<file path="config.mk">
export PLATFORM = ihp-sg13g2
export DESIGN_NAME = cs_word_pipe
export DESIGN_NICKNAME = d
export VERILOG_FILES = /design/src/rtl/cs_word_pipe.sv
export SDC_FILE = /design/constraint.sdc
export NUM_CORES = 1
export LEC_CHECK = 0
export BUFFER_PORTS_ARGS = -buffer_cell sg13g2_buf_2
export CAP_MARGIN = 20
export CORE_ASPECT_RATIO = 1.4
export CORE_MARGIN = 17
export CORE_UTILIZATION = 52
export DETAILED_ROUTE_END_ITERATION = 16
export PLACE_DENSITY_LB_ADDON = 0.12
export SLEW_MARGIN = 10
export SYNTH_ARGS = -nofsm -noshare
export SYNTH_HDL_FRONTEND = slang
export SYNTH_SLANG_ARGS = --single-unit
</file>
<file path="constraint.sdc">
create_clock -name clock -period 1.05 [get_ports clock]
set_clock_uncertainty 0.1 [all_clocks]
set_input_delay 0.1575 -clock clock [delete_from_list [all_inputs] [get_ports clock]]
set_output_delay 0.1575 -clock clock [all_outputs]
set_load 0.02 [all_outputs]
</file>
<file path="src/rtl/cs_word_pipe.sv">
// Registered DEPTH-stage carrier for the microcode control word, from sequencer to datapath.
// Strobe bits fire once per word; held words show IDLE_WORD values on the strobe positions.
module cs_word_pipe #(
    parameter int                  CS_WIDTH    = 64,
    parameter int                  DEPTH       = 1,
    parameter logic [CS_WIDTH-1:0] IDLE_WORD   = 64'h0000_0001_0000_0010,
    parameter logic [CS_WIDTH-1:0] STROBE_MASK = 64'hC1D0_0703_3020_0010,
    parameter int                  HOLD_W      = 8
) (
    input  logic                clock,
    input  logic                reset,
    input  logic [CS_WIDTH-1:0] cs_in,
    input  logic                cs_in_valid,
    output logic                cs_in_ready,
    input  logic                stall,
    input  logic                flush,
    output logic [CS_WIDTH-1:0] cs_out,
    output logic                cs_out_valid,
    output logic                cs_out_fire,
    output logic [HOLD_W-1:0]   hold_count
);

    localparam logic [HOLD_W-1:0] HOLD_MAX = {HOLD_W{1'b1}};
    localparam logic [HOLD_W-1:0] HOLD_ONE = {{(HOLD_W-1){1'b0}}, 1'b1};

    generate
        if ((DEPTH < 32'sd1) || (DEPTH > 32'sd4)) begin : g_depth_check
            $fatal(1, "cs_word_pipe: DEPTH must be within 1..4");
        end
    endgenerate

    // Force every strobe position to its inactive (IDLE_WORD) level.
    function automatic logic [CS_WIDTH-1:0] suppress_strobes(input logic [CS_WIDTH-1:0] word);
        return (word & ~STROBE_MASK) | (IDLE_WORD & STROBE_MASK);
    endfunction

    // Saturating increment of the hold counter.
    function automatic logic [HOLD_W-1:0] hold_inc(input logic [HOLD_W-1:0] count);
        return (count == HOLD_MAX) ? HOLD_MAX : (count + HOLD_ONE);
    endfunction

    logic [DEPTH-1:0][CS_WIDTH-1:0] word_r;
    logic [DEPTH-1:0]               valid_r;
    logic [CS_WIDTH-1:0]            cs_out_r;
    logic [HOLD_W-1:0]              hold_count_r;

    logic                           advance_s;
    logic                           accept_s;
    logic [CS_WIDTH-1:0]            stage0_in_s;
    logic [DEPTH-1:0][CS_WIDTH-1:0] word_shift_s;
    logic [DEPTH-1:0]               valid_shift_s;
    logic [DEPTH-1:0]               valid_nxt_s;
    logic [HOLD_W-1:0]              hold_nxt_s;
    logic [CS_WIDTH-1:0]            out_nxt_s;

    assign advance_s   = !stall;
    assign cs_in_ready = !stall && !flush;
    assign accept_s    = cs_in_valid && cs_in_ready;
    // Stage 0 keeps its old word when nothing valid is offered.
    assign stage0_in_s = cs_in_valid ? cs_in : word_r[0];

    generate
        if (DEPTH == 32'sd1) begin : g_shift_single
            assign word_shift_s  = stage0_in_s;
            assign valid_shift_s = accept_s;
        end else begin : g_shift_multi
            assign word_shift_s  = {word_r[DEPTH-2:0], stage0_in_s};
            assign valid_shift_s = {valid_r[DEPTH-2:0], accept_s};
        end
    endgenerate

    // Next-state for valids, hold counter and the registered output word.
    always_comb begin
        valid_nxt_s = valid_r;
        hold_nxt_s  = hold_count_r;
        out_nxt_s   = cs_out_r;
        if (flush) begin
            valid_nxt_s = {DEPTH{1'b0}};
            hold_nxt_s  = {HOLD_W{1'b0}};
            out_nxt_s   = IDLE_WORD;
        end else if (advance_s) begin
            valid_nxt_s = valid_shift_s;
            hold_nxt_s  = {HOLD_W{1'b0}};
            if (valid_shift_s[DEPTH-1]) begin
                out_nxt_s = word_shift_s[DEPTH-1];
            end else begin
                out_nxt_s = IDLE_WORD;
            end
        end else if (valid_r[DEPTH-1]) begin
            // Stalled real word: from the second held cycle on, strobes go inactive.
            hold_nxt_s = hold_inc(hold_count_r);
            out_nxt_s  = suppress_strobes(word_r[DEPTH-1]);
        end else begin
            hold_nxt_s = {HOLD_W{1'b0}};
            out_nxt_s  = IDLE_WORD;
        end
    end

    // Control state and output word, cleared by synchronous reset.
    always_ff @(posedge clock) begin
        if (reset) begin
            valid_r      <= {DEPTH{1'b0}};
            hold_count_r <= {HOLD_W{1'b0}};
            cs_out_r     <= IDLE_WORD;
        end else begin
            valid_r      <= valid_nxt_s;
            hold_count_r <= hold_nxt_s;
            cs_out_r     <= out_nxt_s;
        end
    end

    // Word registers need no reset: invalid stages never reach cs_out.
    always_ff @(posedge clock) begin
        if (advance_s) begin
            word_r <= word_shift_s;
        end
    end

    assign cs_out       = cs_out_r;
    assign cs_out_valid = valid_r[DEPTH-1];
    assign cs_out_fire  = valid_r[DEPTH-1] && !stall;
    assign hold_count   = hold_count_r;

endmodule
</file>
* Yosys cells after proc, flatten, opt, wreduce, memory -nomap -nowiden *
Index checks and enable logic that the tools add are counted.

storage, ports and cells
  bits in registers = 137
  bits of input ports = 69
  output and inout bits = 75
  logic and storage cells = 20

operators by class
  $add $sub $neg = 1
  equality and inequality tests = 1
  mux-type cells = 5
  bitwise gates (word level) = 2
  reductions and logical operators = 7

operator list
  kind                   number
  $mux W64               3
  $mux W62               1
  $add A8 B1 Y8 const B  1
  $eq A8 B8 Y1 const B   1
  $mux W8                1
  $reduce_or A4 Y1       1
  $logic_and A1 B1 Y1    3
  $logic_not A1 Y1       2
  $not A1 Y1             2
  $reduce_or A2 Y1       1

* Depth between registers and ports, before layout *
Gate-level depths: netlist (run 1).

  depth after elaboration = 5
  mapped depth = 7
  depth with buffers taken out = 3

* Worst setup path after synthesis (run 1) *
No wires, ideal clock.

  kind = register to register
  from = reg hold_count_r[5] (netlist: hold_count[5])
  to = reg hold_count_r[6] (netlist: hold_count[6])
  library setup time = 120 ps
  arrival time = 697 ps
  required time = 830 ps
  setup slack = 132 ps
  stages on the path, launching flop included = 5
  buffers on the path = 1
  period minus slack after synthesis = 918 ps
  cell sequence = dfrbpq_1 -> and3_1 -> buf_1 -> and4_1 -> nor3_1

on the way
  cells in the longest elaborated chain, start to end = 2
  elaborated cells on any way between the ends = 3
  classes of those cells = 1 x add/sub; 1 x eq/ne; 1 x mux

ends and longest elaborated chain
  element                                               line  source
  start: declaration                                    45    logic [HOLD_W-1:0] hold_count_r;
  start signal: assignment                              103   hold_count_r <= {HOLD_W{1'b0}};
  start signal: assignment                              107   hold_count_r <= hold_nxt_s;
  $add A8 B1 Y8 / $eq A8 B8 Y1 (equally long branches)  39    return (count == HOLD_MAX) ? HOLD_MAX : (count + HOLD_ONE);
  $mux W8 (*)                                           39

Mark *: on every way between the ends. The rest lies on a longest branch, timed or not.
A chain may end at the register's enable or synchronous reset.

* Worst setup path after layout (run 1) *
  from = reg valid_r (netlist: cs_out_valid)
  to = out cs_out_fire

on the way
  cells in the longest elaborated chain, start to end = 1

ends and longest elaborated chain
  element                   line  source
  start: declaration        43    logic [DEPTH-1:0] valid_r;
  start signal: assignment  102   valid_r <= {DEPTH{1'b0}};
  start signal: assignment  106   valid_r <= valid_nxt_s;
  $logic_and A1 B1 Y1       121   assign cs_out_fire = valid_r[DEPTH-1] && !stall;
  end: declaration          19    output logic cs_out_fire,

No other way between the ends.

==> flow_summary.ini, run 1 <==
[clock_tree]
clock-sinks = 122
postCtsSetupBuffers = 0
cts_buffers = 49
htreeDepth = 5
cts_tree = built
cts-root-buf = buf_8
cts_buffer_depth = 3
insertion_delay_ns = 0.36
clk_pin_slew_ns = 0.02

[floorplanning]
std_cell_rows = 40
die_h_um = 189
core_um2 = 16600
nWellTaps = 0
initial_utilization_pct = 53.4
die_area_um2 = 27200
die_w_um = 144
ios = 144

[worst_setup_path]
worstSetupPathType = reg2out
rr_worst_depth = 4
cp-start-kind = flip-flop
worstPathRequired_ns = 0.79
ff2ff_setup_slack_ns = 0.10
r2r-start = cs_out_valid
r2r-end = cs_out[20]
critPathArrivalTime_ns = 0.75
critPathCaptureType = primary output
path_max_fanout = 3

[route]
vias_per_cell = 5.17
drt_iter0_drc = 361
wl_per_cell_um = 24.5
drc = 0
vias = 4450
routed_wl_um = 21100
wl_metal4_um = 948
first_pass_iters = 4
wl_metal2_um = 12700
wl_metal3_um = 7440
postRouteAntennaNets = 0

[final_layout]
nFillCells = 564
area_growth_pct = 56.2
drive_gt1_share_pct = 27.0
final_nets = 925
utilization_pct = 83.5
antennaDiodeCount = 0
final_cell_area_um2 = 13900

[pwr]
cellPowerDensity_nw_per_um2 = 993
peakVddDrop_mv = 13.9
power.leakage_nw = 311

[grt]
antenna_found_initial = 0
grtUsageTotal_pct = 10.7
grt-ovfl-total = 0
grt_pass1_wl_um = 32800
grt_max_degree = 17
grt_pass1_vias = 4519

[sta]
period_needed_ns = 1.01
rsz0062_at_grt = false
worst_pin_slew_ns = 0.189
fmax_mhz = 990
fin_crit_sh_pct = 96.2
finalMaxSlewViolations = 0
setup_viol = 0
hold_viol = 0
drv_fanout = 1
slew_headroom_pct = 92.5

[synthesis]
syn_inst = 458
ys_ff_latch = 122
syn_avg_cell_area_um2 = 19.4
synth_warnings = 1
ys_seq_area_share_pct = 67.3
syn_area_um2 = 8880
synth.distinct_cells = 25

[min_path]
whs_path_depth = 5
hp-class = in2reg
min_to = cs_out[7]
min_from = reset

[placed_design]
place_hpwl_um = 13000
port_buffers = 143
place_congestion = 0.563
place_area_um2 = 11300

[run]
max_cap_violations = 0

[run_status]
violations = max-fanout violations
run_status = complete, but fails checks
-- worst max-delay path: stages, from the launching register on --
cell and delay, ns:
dfrbpq_2 0.19, nor2b_2 0.12, buf_8 0.09
-- registers in the layout, summed over array words and instances, names as in the netlist --
signal and flops:
cs_out 64, word_r 49, hold_count 8, cs_out_valid 1
-- final cells by class --
type                            count  area, um^2  share of cell area, %
Sequential cell                   122        5980                   43.1
Timing Repair Buffer              259        2960                   21.3
Multi-Input combinational cell    250        2220                   16.0
Clock buffer                       49        1500                   10.8
Tie cell                          122         885                   6.38
Inverter                           52         283                   2.04
Clock inverter                      6        32.7                  0.235
-- power breakdown --
part / internal [W] / total, W / switching, W
logic: 0.000364 / 0.000774 / 0.000410
registers: 0.00662 / 0.00667 / 0.0000495
clock network: 0.00452 / 0.00634 / 0.00181
-- timing repair --
| action | in CTS | in global routing |
|---|---|---|
| hold endpoints to repair | 113 | 0 |
| gates resized for setup | 0 | 5 |
| cloned | 0 | 0 |
| pin swaps | 0 | 0 |
| setup endpoints to repair | 1 | 3 |
| hold buffers | 64 | 0 |
-- metrics by stage --
stage / cells / total power (W) / hold slack, ns / setup TNS [ns] / setup slack [ns]
5_1_grt: 860 / 0.0141 / 0.0617 / 0 / 0.00286
3_3_place_gp: 742 / 0.00725 / 0.187 / -0.00297 / -0.00297
3_5_place_dp: 742 / 0.00728 / 0.191 / -0.484 / -0.0501
4_1_cts: 860 / 0.0137 / 0.0368 / 0 / 0.0191
2_1_floorplan: 579 / 0.00702 / 0.144 / 0 / 0.132
6_report: 860 / 0.0138 / 0.0448 / 0 / 0.0404
-- cells in the final DEF (no fill, tap or decap), types with 2 or more instances in the layout --
master / n
a21oi_1: 8
dlygate4sd3_1: 64
buf_16: 16
nor2_1: 3
buf_4: 5
buf_2: 157
nand2_1: 52
tiehi: 122
and2_1: 17
nor3_1: 3
nor3_2: 3
dfrbpq_2: 3
o21ai_1: 98
nand2b_1: 2
nor2b_2: 2
and3_1: 3
nand3_1: 54
buf_8: 44
inv_1: 58
buf_1: 22
dfrbpq_1: 119
-- worst max-delay path by stage --
stage | start | end | cells past startpoint
floorplan | hold_count[5] | hold_count[6] | 4
global placement | flush | cs_out[8] | 6
detailed placement | flush | cs_out[35] | 6
CTS | hold_count[1] | hold_count[1] | 1
global route | cs_out_valid | cs_out_fire | 2
finish | cs_out_valid | cs_out_fire | 2
-- cell usage after synthesis, drive strengths merged --
library cell / count / share of area (%)
a21oi: 8 / 0.82
and2: 17 / 1.7
and3: 4 / 0.57
and4: 1 / 0.16
buf: 33 / 4.4
dfrbpq: 122 / 67
inv: 52 / 3.2
nand2: 52 / 4.3
nand2b: 2 / 0.20
nand3: 54 / 5.5
nand4: 1 / 0.12
nor2: 4 / 0.37
nor2b: 2 / 0.25
nor3: 6 / 0.86
nor4: 1 / 0.12
o21ai: 98 / 10
tiehi: 1 / 0.082
-- kinds of logic (layout without fill, tap and decap cells) --
| group | count (synthesis) | count (layout) | synth area share [%] |
|---|---|---|---|
| AO/OA/AOI/OAI | 106 | 106 | 10.8 |
| flip-flops | 122 | 122 | 67.3 |
| buffers and inverters | 85 | 366 | 7.62 |
| AND/OR/NAND/NOR | 144 | 144 | 14.2 |
| other | 1 | 122 | 0.0817 |
-- routing by layer --
layer   global-route usage (%)  share of wire (%)  vias to the layer above
Metal1                       -                  -                     2280
Metal2                    31.7                 60                     2024
Metal3                    13.3                 35                      146
Metal4                   0.388                4.5                        0
Metal5                       0                  0                        -
No activity file was read; power rests on OpenSTA's default activity.
==> run 2: changes to the inputs <==
--- a/config.mk
+++ b/config.mk
@@ -7,9 +7,11 @@
 export LEC_CHECK = 0
 export BUFFER_PORTS_ARGS = -buffer_cell sg13g2_buf_2
 export CAP_MARGIN = 20
+export CELL_PAD_IN_SITES_DETAIL_PLACEMENT = 1
+export CELL_PAD_IN_SITES_GLOBAL_PLACEMENT = 1
 export CORE_ASPECT_RATIO = 1.4
 export CORE_MARGIN = 17
-export CORE_UTILIZATION = 52
+export CORE_UTILIZATION = 41
 export DETAILED_ROUTE_END_ITERATION = 16
 export PLACE_DENSITY_LB_ADDON = 0.12
 export SLEW_MARGIN = 10
==> run 2 against run 1 <==
  * The flow still finishes with violations (max-fanout violations)
  * Clock power about the same
  * Die area grew 21%
  * Routed wire length rose by 4.2%
  * Sequential share of layout area shrank 0.18 points
  * Hold slack worse by 0.031 ns
  * Power is essentially flat
  * Worst setup slack got worse by 0.0016 ns
  * Register-to-register slack is essentially flat
  * Flip-flop and latch count stayed put
  * Sequential power barely moved
  * Non-clock buffer count increased by 1
  * Critical path depth unchanged
  * Critical path type unchanged
  * Largest power group unchanged
==> flow_summary.ini, run 2 (synthesis gave the netlist of run 1 again) <==
[route]
drc = 0
first_pass_iters = 4
wl_metal2_um = 13300
vias_per_cell = 4.92
vias = 4232
routed_wl_um = 22000
wl_per_cell_um = 25.5
drt_iter0_drc = 168
wl_metal3_um = 8530
wl_metal4_um = 165
postRouteAntennaNets = 0

[pwr]
peakVddDrop_mv = 30.3
cellPowerDensity_nw_per_um2 = 988
power.leakage_nw = 483

[clock_tree]
cts_buffers = 49
htreeDepth = 5
clock-sinks = 122
cts_tree = built
cts-root-buf = buf_8
clk_pin_slew_ns = 0.02
insertion_delay_ns = 0.36
cts_buffer_depth = 3

[floorplanning]
std_cell_rows = 45
core_um2 = 21100
ios = 144
die_h_um = 208
initial_utilization_pct = 42.2
die_w_um = 158
nWellTaps = 0
die_area_um2 = 33000

[final_layout]
largest_reg_flops = 64
area_growth_pct = 56.9
final_common_cell = buf_2
antennaDiodeCount = 0
layout_common_cells = buf_2 (160), tiehi (122), dfrbpq_1 (118)
final_cell_area_um2 = 13900
utilization_pct = 66.1
drive_gt1_share_pct = 27.8
final_nets = 926

[sta]
slew_headroom_pct = 93.2
period_needed_ns = 1.01
worst_pin_slew_ns = 0.170
rsz0062_at_grt = true
hold_viol = 0
fmax_mhz = 989
setup_viol = 0
fin_ws_ns = 0.0387
hold_ws_ns = 0.0134
fin_crit_sh_pct = 96.3
finalMaxSlewViolations = 0
drv_fanout = 1

[run]
max_cap_violations = 0

[grt]
grtUsageTotal_pct = 9.04
grt-ovfl-total = 0
grt_pass1_vias = 4662
grt_max_degree = 17
grt_pass1_wl_um = 33600
antenna_found_initial = 0

[worst_setup_path]
critPathArrivalTime_ns = 0.75
rr_worst_depth = 4
worstSetupPathType = reg2out
critPathCaptureType = primary output
worstPathRequired_ns = 0.79
path_max_fanout = 3
cp-start-kind = flip-flop

[run_status]
run_status = complete, but fails checks
violations = max-fanout violations

[placed_design]
place_congestion = 0.515
place_area_um2 = 11300
place_hpwl_um = 14300
dp_slack_ns = -0.0457
port_buffers = 143

[min_path]
whs_path_depth = 5
hp-class = in2reg
==> run 2: what timing repair did <==
action,CTS,global route
endpoints found under the setup margin,3,4
setup buffers,0,1
hold endpoints to repair,113,0
hold buffers,64,0
cloned,0,0
gates resized for setup,1,5
==> run 2: stage by stage <==
| stage | std cells | TNS (ns) | total power, W |
|---|---|---|---|
| global placement | 743 | -0.0268 | 0.00728 |
| floorplan | 579 | 0 | 0.00702 |
| global route | 861 | -0.0113 | 0.0142 |
| detailed placement | 743 | -0.376 | 0.00731 |
| finish | 861 | 0 | 0.0138 |
| CTS | 860 | 0 | 0.0138 |
==> run 2: path summary, 6_finish.rpt <==
path,endpoint,slack (ns),from
max reg2reg,cs_out[18],0.09,cs_out_valid
max,cs_out_fire,0.04,cs_out_valid
min,cs_out[46],0.01,reset
min reg2reg,cs_out[44],0.20,word_r[44]
==> run 2: layout make-up <==
cell class                 instances  area, um^2
sequential                       122        5980
tie                              122         885
multi-input combinational        250        2220
inverter                          52         283
timing repair buffer             260        3020
fill                            1273        7130
clock buffer                      49        1500
clock inverter                     6        32.7
==> run 2: worst max-delay path, cell delays in order (launching register included) <==
cell and delay [ns]:
dfrbpq_2 0.19, nor2b_2 0.12, buf_8 0.09
==> run 2: where the power goes <==
part           switching [W]  total, W  internal (W)
logic               0.000410  0.000786      0.000376
clock network        0.00179   0.00631       0.00452
registers          0.0000475   0.00667       0.00662
==> run 2: routing by layer <==
metal	GRT usage, %	share of wire [%]
Metal2	24.9	60
Metal3	12.5	39
Metal4	0.0545	0.75
Metal5	0	0
==> run 3: changes to the inputs <==
==> constraint.sdc (replaced) <==
create_clock -name clock -period 1.05 [get_ports clock]
set_clock_uncertainty 0.1 [all_clocks]
set_input_delay 0.21 -clock clock [delete_from_list [all_inputs] [get_ports clock]]
set_output_delay 0.21 -clock clock [all_outputs]
set_load 0.02 [all_outputs]
==> run 3 against run 2 <==
  * Non-clock buffer count grew 9
  * Hold slack gained 0.075 ns
  * Final area grew 1.4%
  * Fmax shrank 4.3%
  * Core utilization grew 0.91 points
  * Routed wire length grew 2.2%
  * Global-route usage grew 0.22 points
  * Cell count grew 1.0%
  * Register-to-register slack lost 0.06 ns
  * Via count grew 1.4%
  * Worst setup slack lost 0.045 ns
  * Highest routed layer unchanged
  * The flow finishes with violations (max-fanout violations, negative setup slack)
  * Clock power grew 0.6%
==> flow_summary.ini, run 3 (synthesis gave the netlist of run 1 again) <==
[run_status]
run_status = complete, but fails checks
violations = max-fanout violations, negative setup slack

[placed_design]
port_buffers = 143
place_congestion = 0.519
place_hpwl_um = 14000
place_area_um2 = 11400
dp_slack_ns = -0.0805
dp.cells = 748

[worst_setup_path]
cp_slowest_cell = dfrbpq_2
cp-start-kind = flip-flop
slowest_delay_ns = 0.19
critPathArrivalTime_ns = 0.75
path_buf_inv = 1
r2r-start = cs_out_valid
worstPathRequired_ns = 0.74
ff2ff_setup_slack_ns = 0.03
crit_start = cs_out_valid
cp_top_family = flip-flops
worstSetupPathType = reg2out
cp_cell_sequence = nor2b_2, buf_8
path_max_fanout = 2
rr_worst_depth = 6
critPathCaptureType = primary output
r2r-end = cs_out[47]

[final_layout]
largest_reg_flops = 64
final_cell_area_um2 = 14100
final_common_cell = buf_2
area_growth_pct = 59.1
fin_cells = 870
antennaDiodeCount = 0
drive_gt1_share_pct = 28.3
nFillCells = 1295
final_nets = 935
layout_common_cells = buf_2 (152), tiehi (122), dfrbpq_1 (114)

[sta]
fin_crit_sh_pct = 101
hold_viol = 0
worst_pin_slew_ns = 0.175
fin_ws_ns = -0.00665
period_needed_ns = 1.06
finalMaxSlewViolations = 0
fmax_mhz = 946
rsz0062_at_grt = true
hold_ws_ns = 0.0883
slew_headroom_pct = 93.0
setup_viol = 1
drv_fanout = 1

[clock_tree]
cts_buffer_depth = 3
htreeDepth = 5
cts_buffers = 49
insertion_delay_ns = 0.36
cts-root-buf = buf_8
clk_pin_slew_ns = 0.02
clock-sinks = 122
cts_tree = built

[floorplanning]
ios = 144
std_cell_rows = 45
initial_utilization_pct = 42.2
nWellTaps = 0
die_area_um2 = 33000
die_w_um = 158
die_h_um = 208
core_um2 = 21100

[route]
drc = 0
vias_per_cell = 4.93
drt_iter0_drc = 166
routed_wl_um = 22500
wl_per_cell_um = 25.8
vias = 4290
postRouteAntennaNets = 0
first_pass_iters = 4

[run]
max_cap_violations = 0

[grt]
grt_pass1_vias = 4800
grt_pass1_wl_um = 34000
grtUsageTotal_pct = 9.26
grt_max_degree = 17
grt-ovfl-total = 0
antenna_found_initial = 0

[pwr]
peakVddDrop_mv = 27.8
cellPowerDensity_nw_per_um2 = 977
power.leakage_nw = 465

[min_path]
min_to = cs_out[27]
min_from = reset
whs_path_depth = 5
hp-class = in2reg
## run 3: cell types whose count changed in the layout (fill, tap and decap cells not counted), sizes merged
cell / before / now
buf: 245 / 254
## run 3: worst max path at each step
stage	slack, ns	depth (start not counted)	end
6_report	-0.007	2	cs_out_fire
5_1_grt	-0.06	2	cs_out_fire
4_1_cts	-0.03	2	cs_out_fire
3_5_place_dp	-0.08	6	hold_count[1]
3_3_place_gp	-0.06	6	hold_count[5]
2_1_floorplan	0.08	7	hold_count[2]
## run 3: worst register-to-register path, delay by kind of cell, from the launching register on
family	cells	stage delay, ns
buffers and inverters	4	0.38
flip-flops	1	0.19
AND/OR/NAND/NOR	1	0.11
AO/OA/AOI/OAI	1	0.11
## run 3: what timing repair did
item | 4_1_cts | 5_1_grt
endpoints found under the hold margin | 113 | 0
gates resized for setup | 6 | 17
pin swaps | 0 | 1
hold buffers | 64 | 0
endpoints found under the setup margin | 5 | 25
setup buffers | 1 | 4
## run 3: layout make-up
class                           instances  area, um^2  area share (%)
Clock buffer                           49        1500            10.6
Inverter                               52         283            2.00
Tie cell                              122         885            6.27
Timing Repair Buffer                  269        3200            22.7
Clock inverter                          6        32.7           0.231
Sequential cell                       122        5990            42.4
Multi-Input combinational cell        250        2230            15.8
## run 3: routing by layer
layer	routed length, um	vias up	share of wire (%)	track usage (%)
Metal1	-	2313	-	-
Metal2	13700	1942	61	26.1
Metal3	8600	35	38	12.3
Metal5	0	-	0	0
Metal4	189	0	0.84	0.0953
## run 3: where the power goes
part / total (W) / switching, W / internal [W]
clock network: 0.00635 / 0.00182 / 0.00452
registers: 0.00667 / 0.0000498 / 0.00662
logic: 0.000787 / 0.000412 / 0.000375
## run 3: through the flow
step                      utilization [%]  setup TNS [ns]  total power [W]
after floorplan                         -               0          0.00702
after global placement               54.0          -0.954          0.00727
after detailed placement             54.0           -1.49          0.00730
after CTS                            66.4         -0.0380           0.0138
after global routing                 67.1          -0.289           0.0142
final                                67.1        -0.00665           0.0138
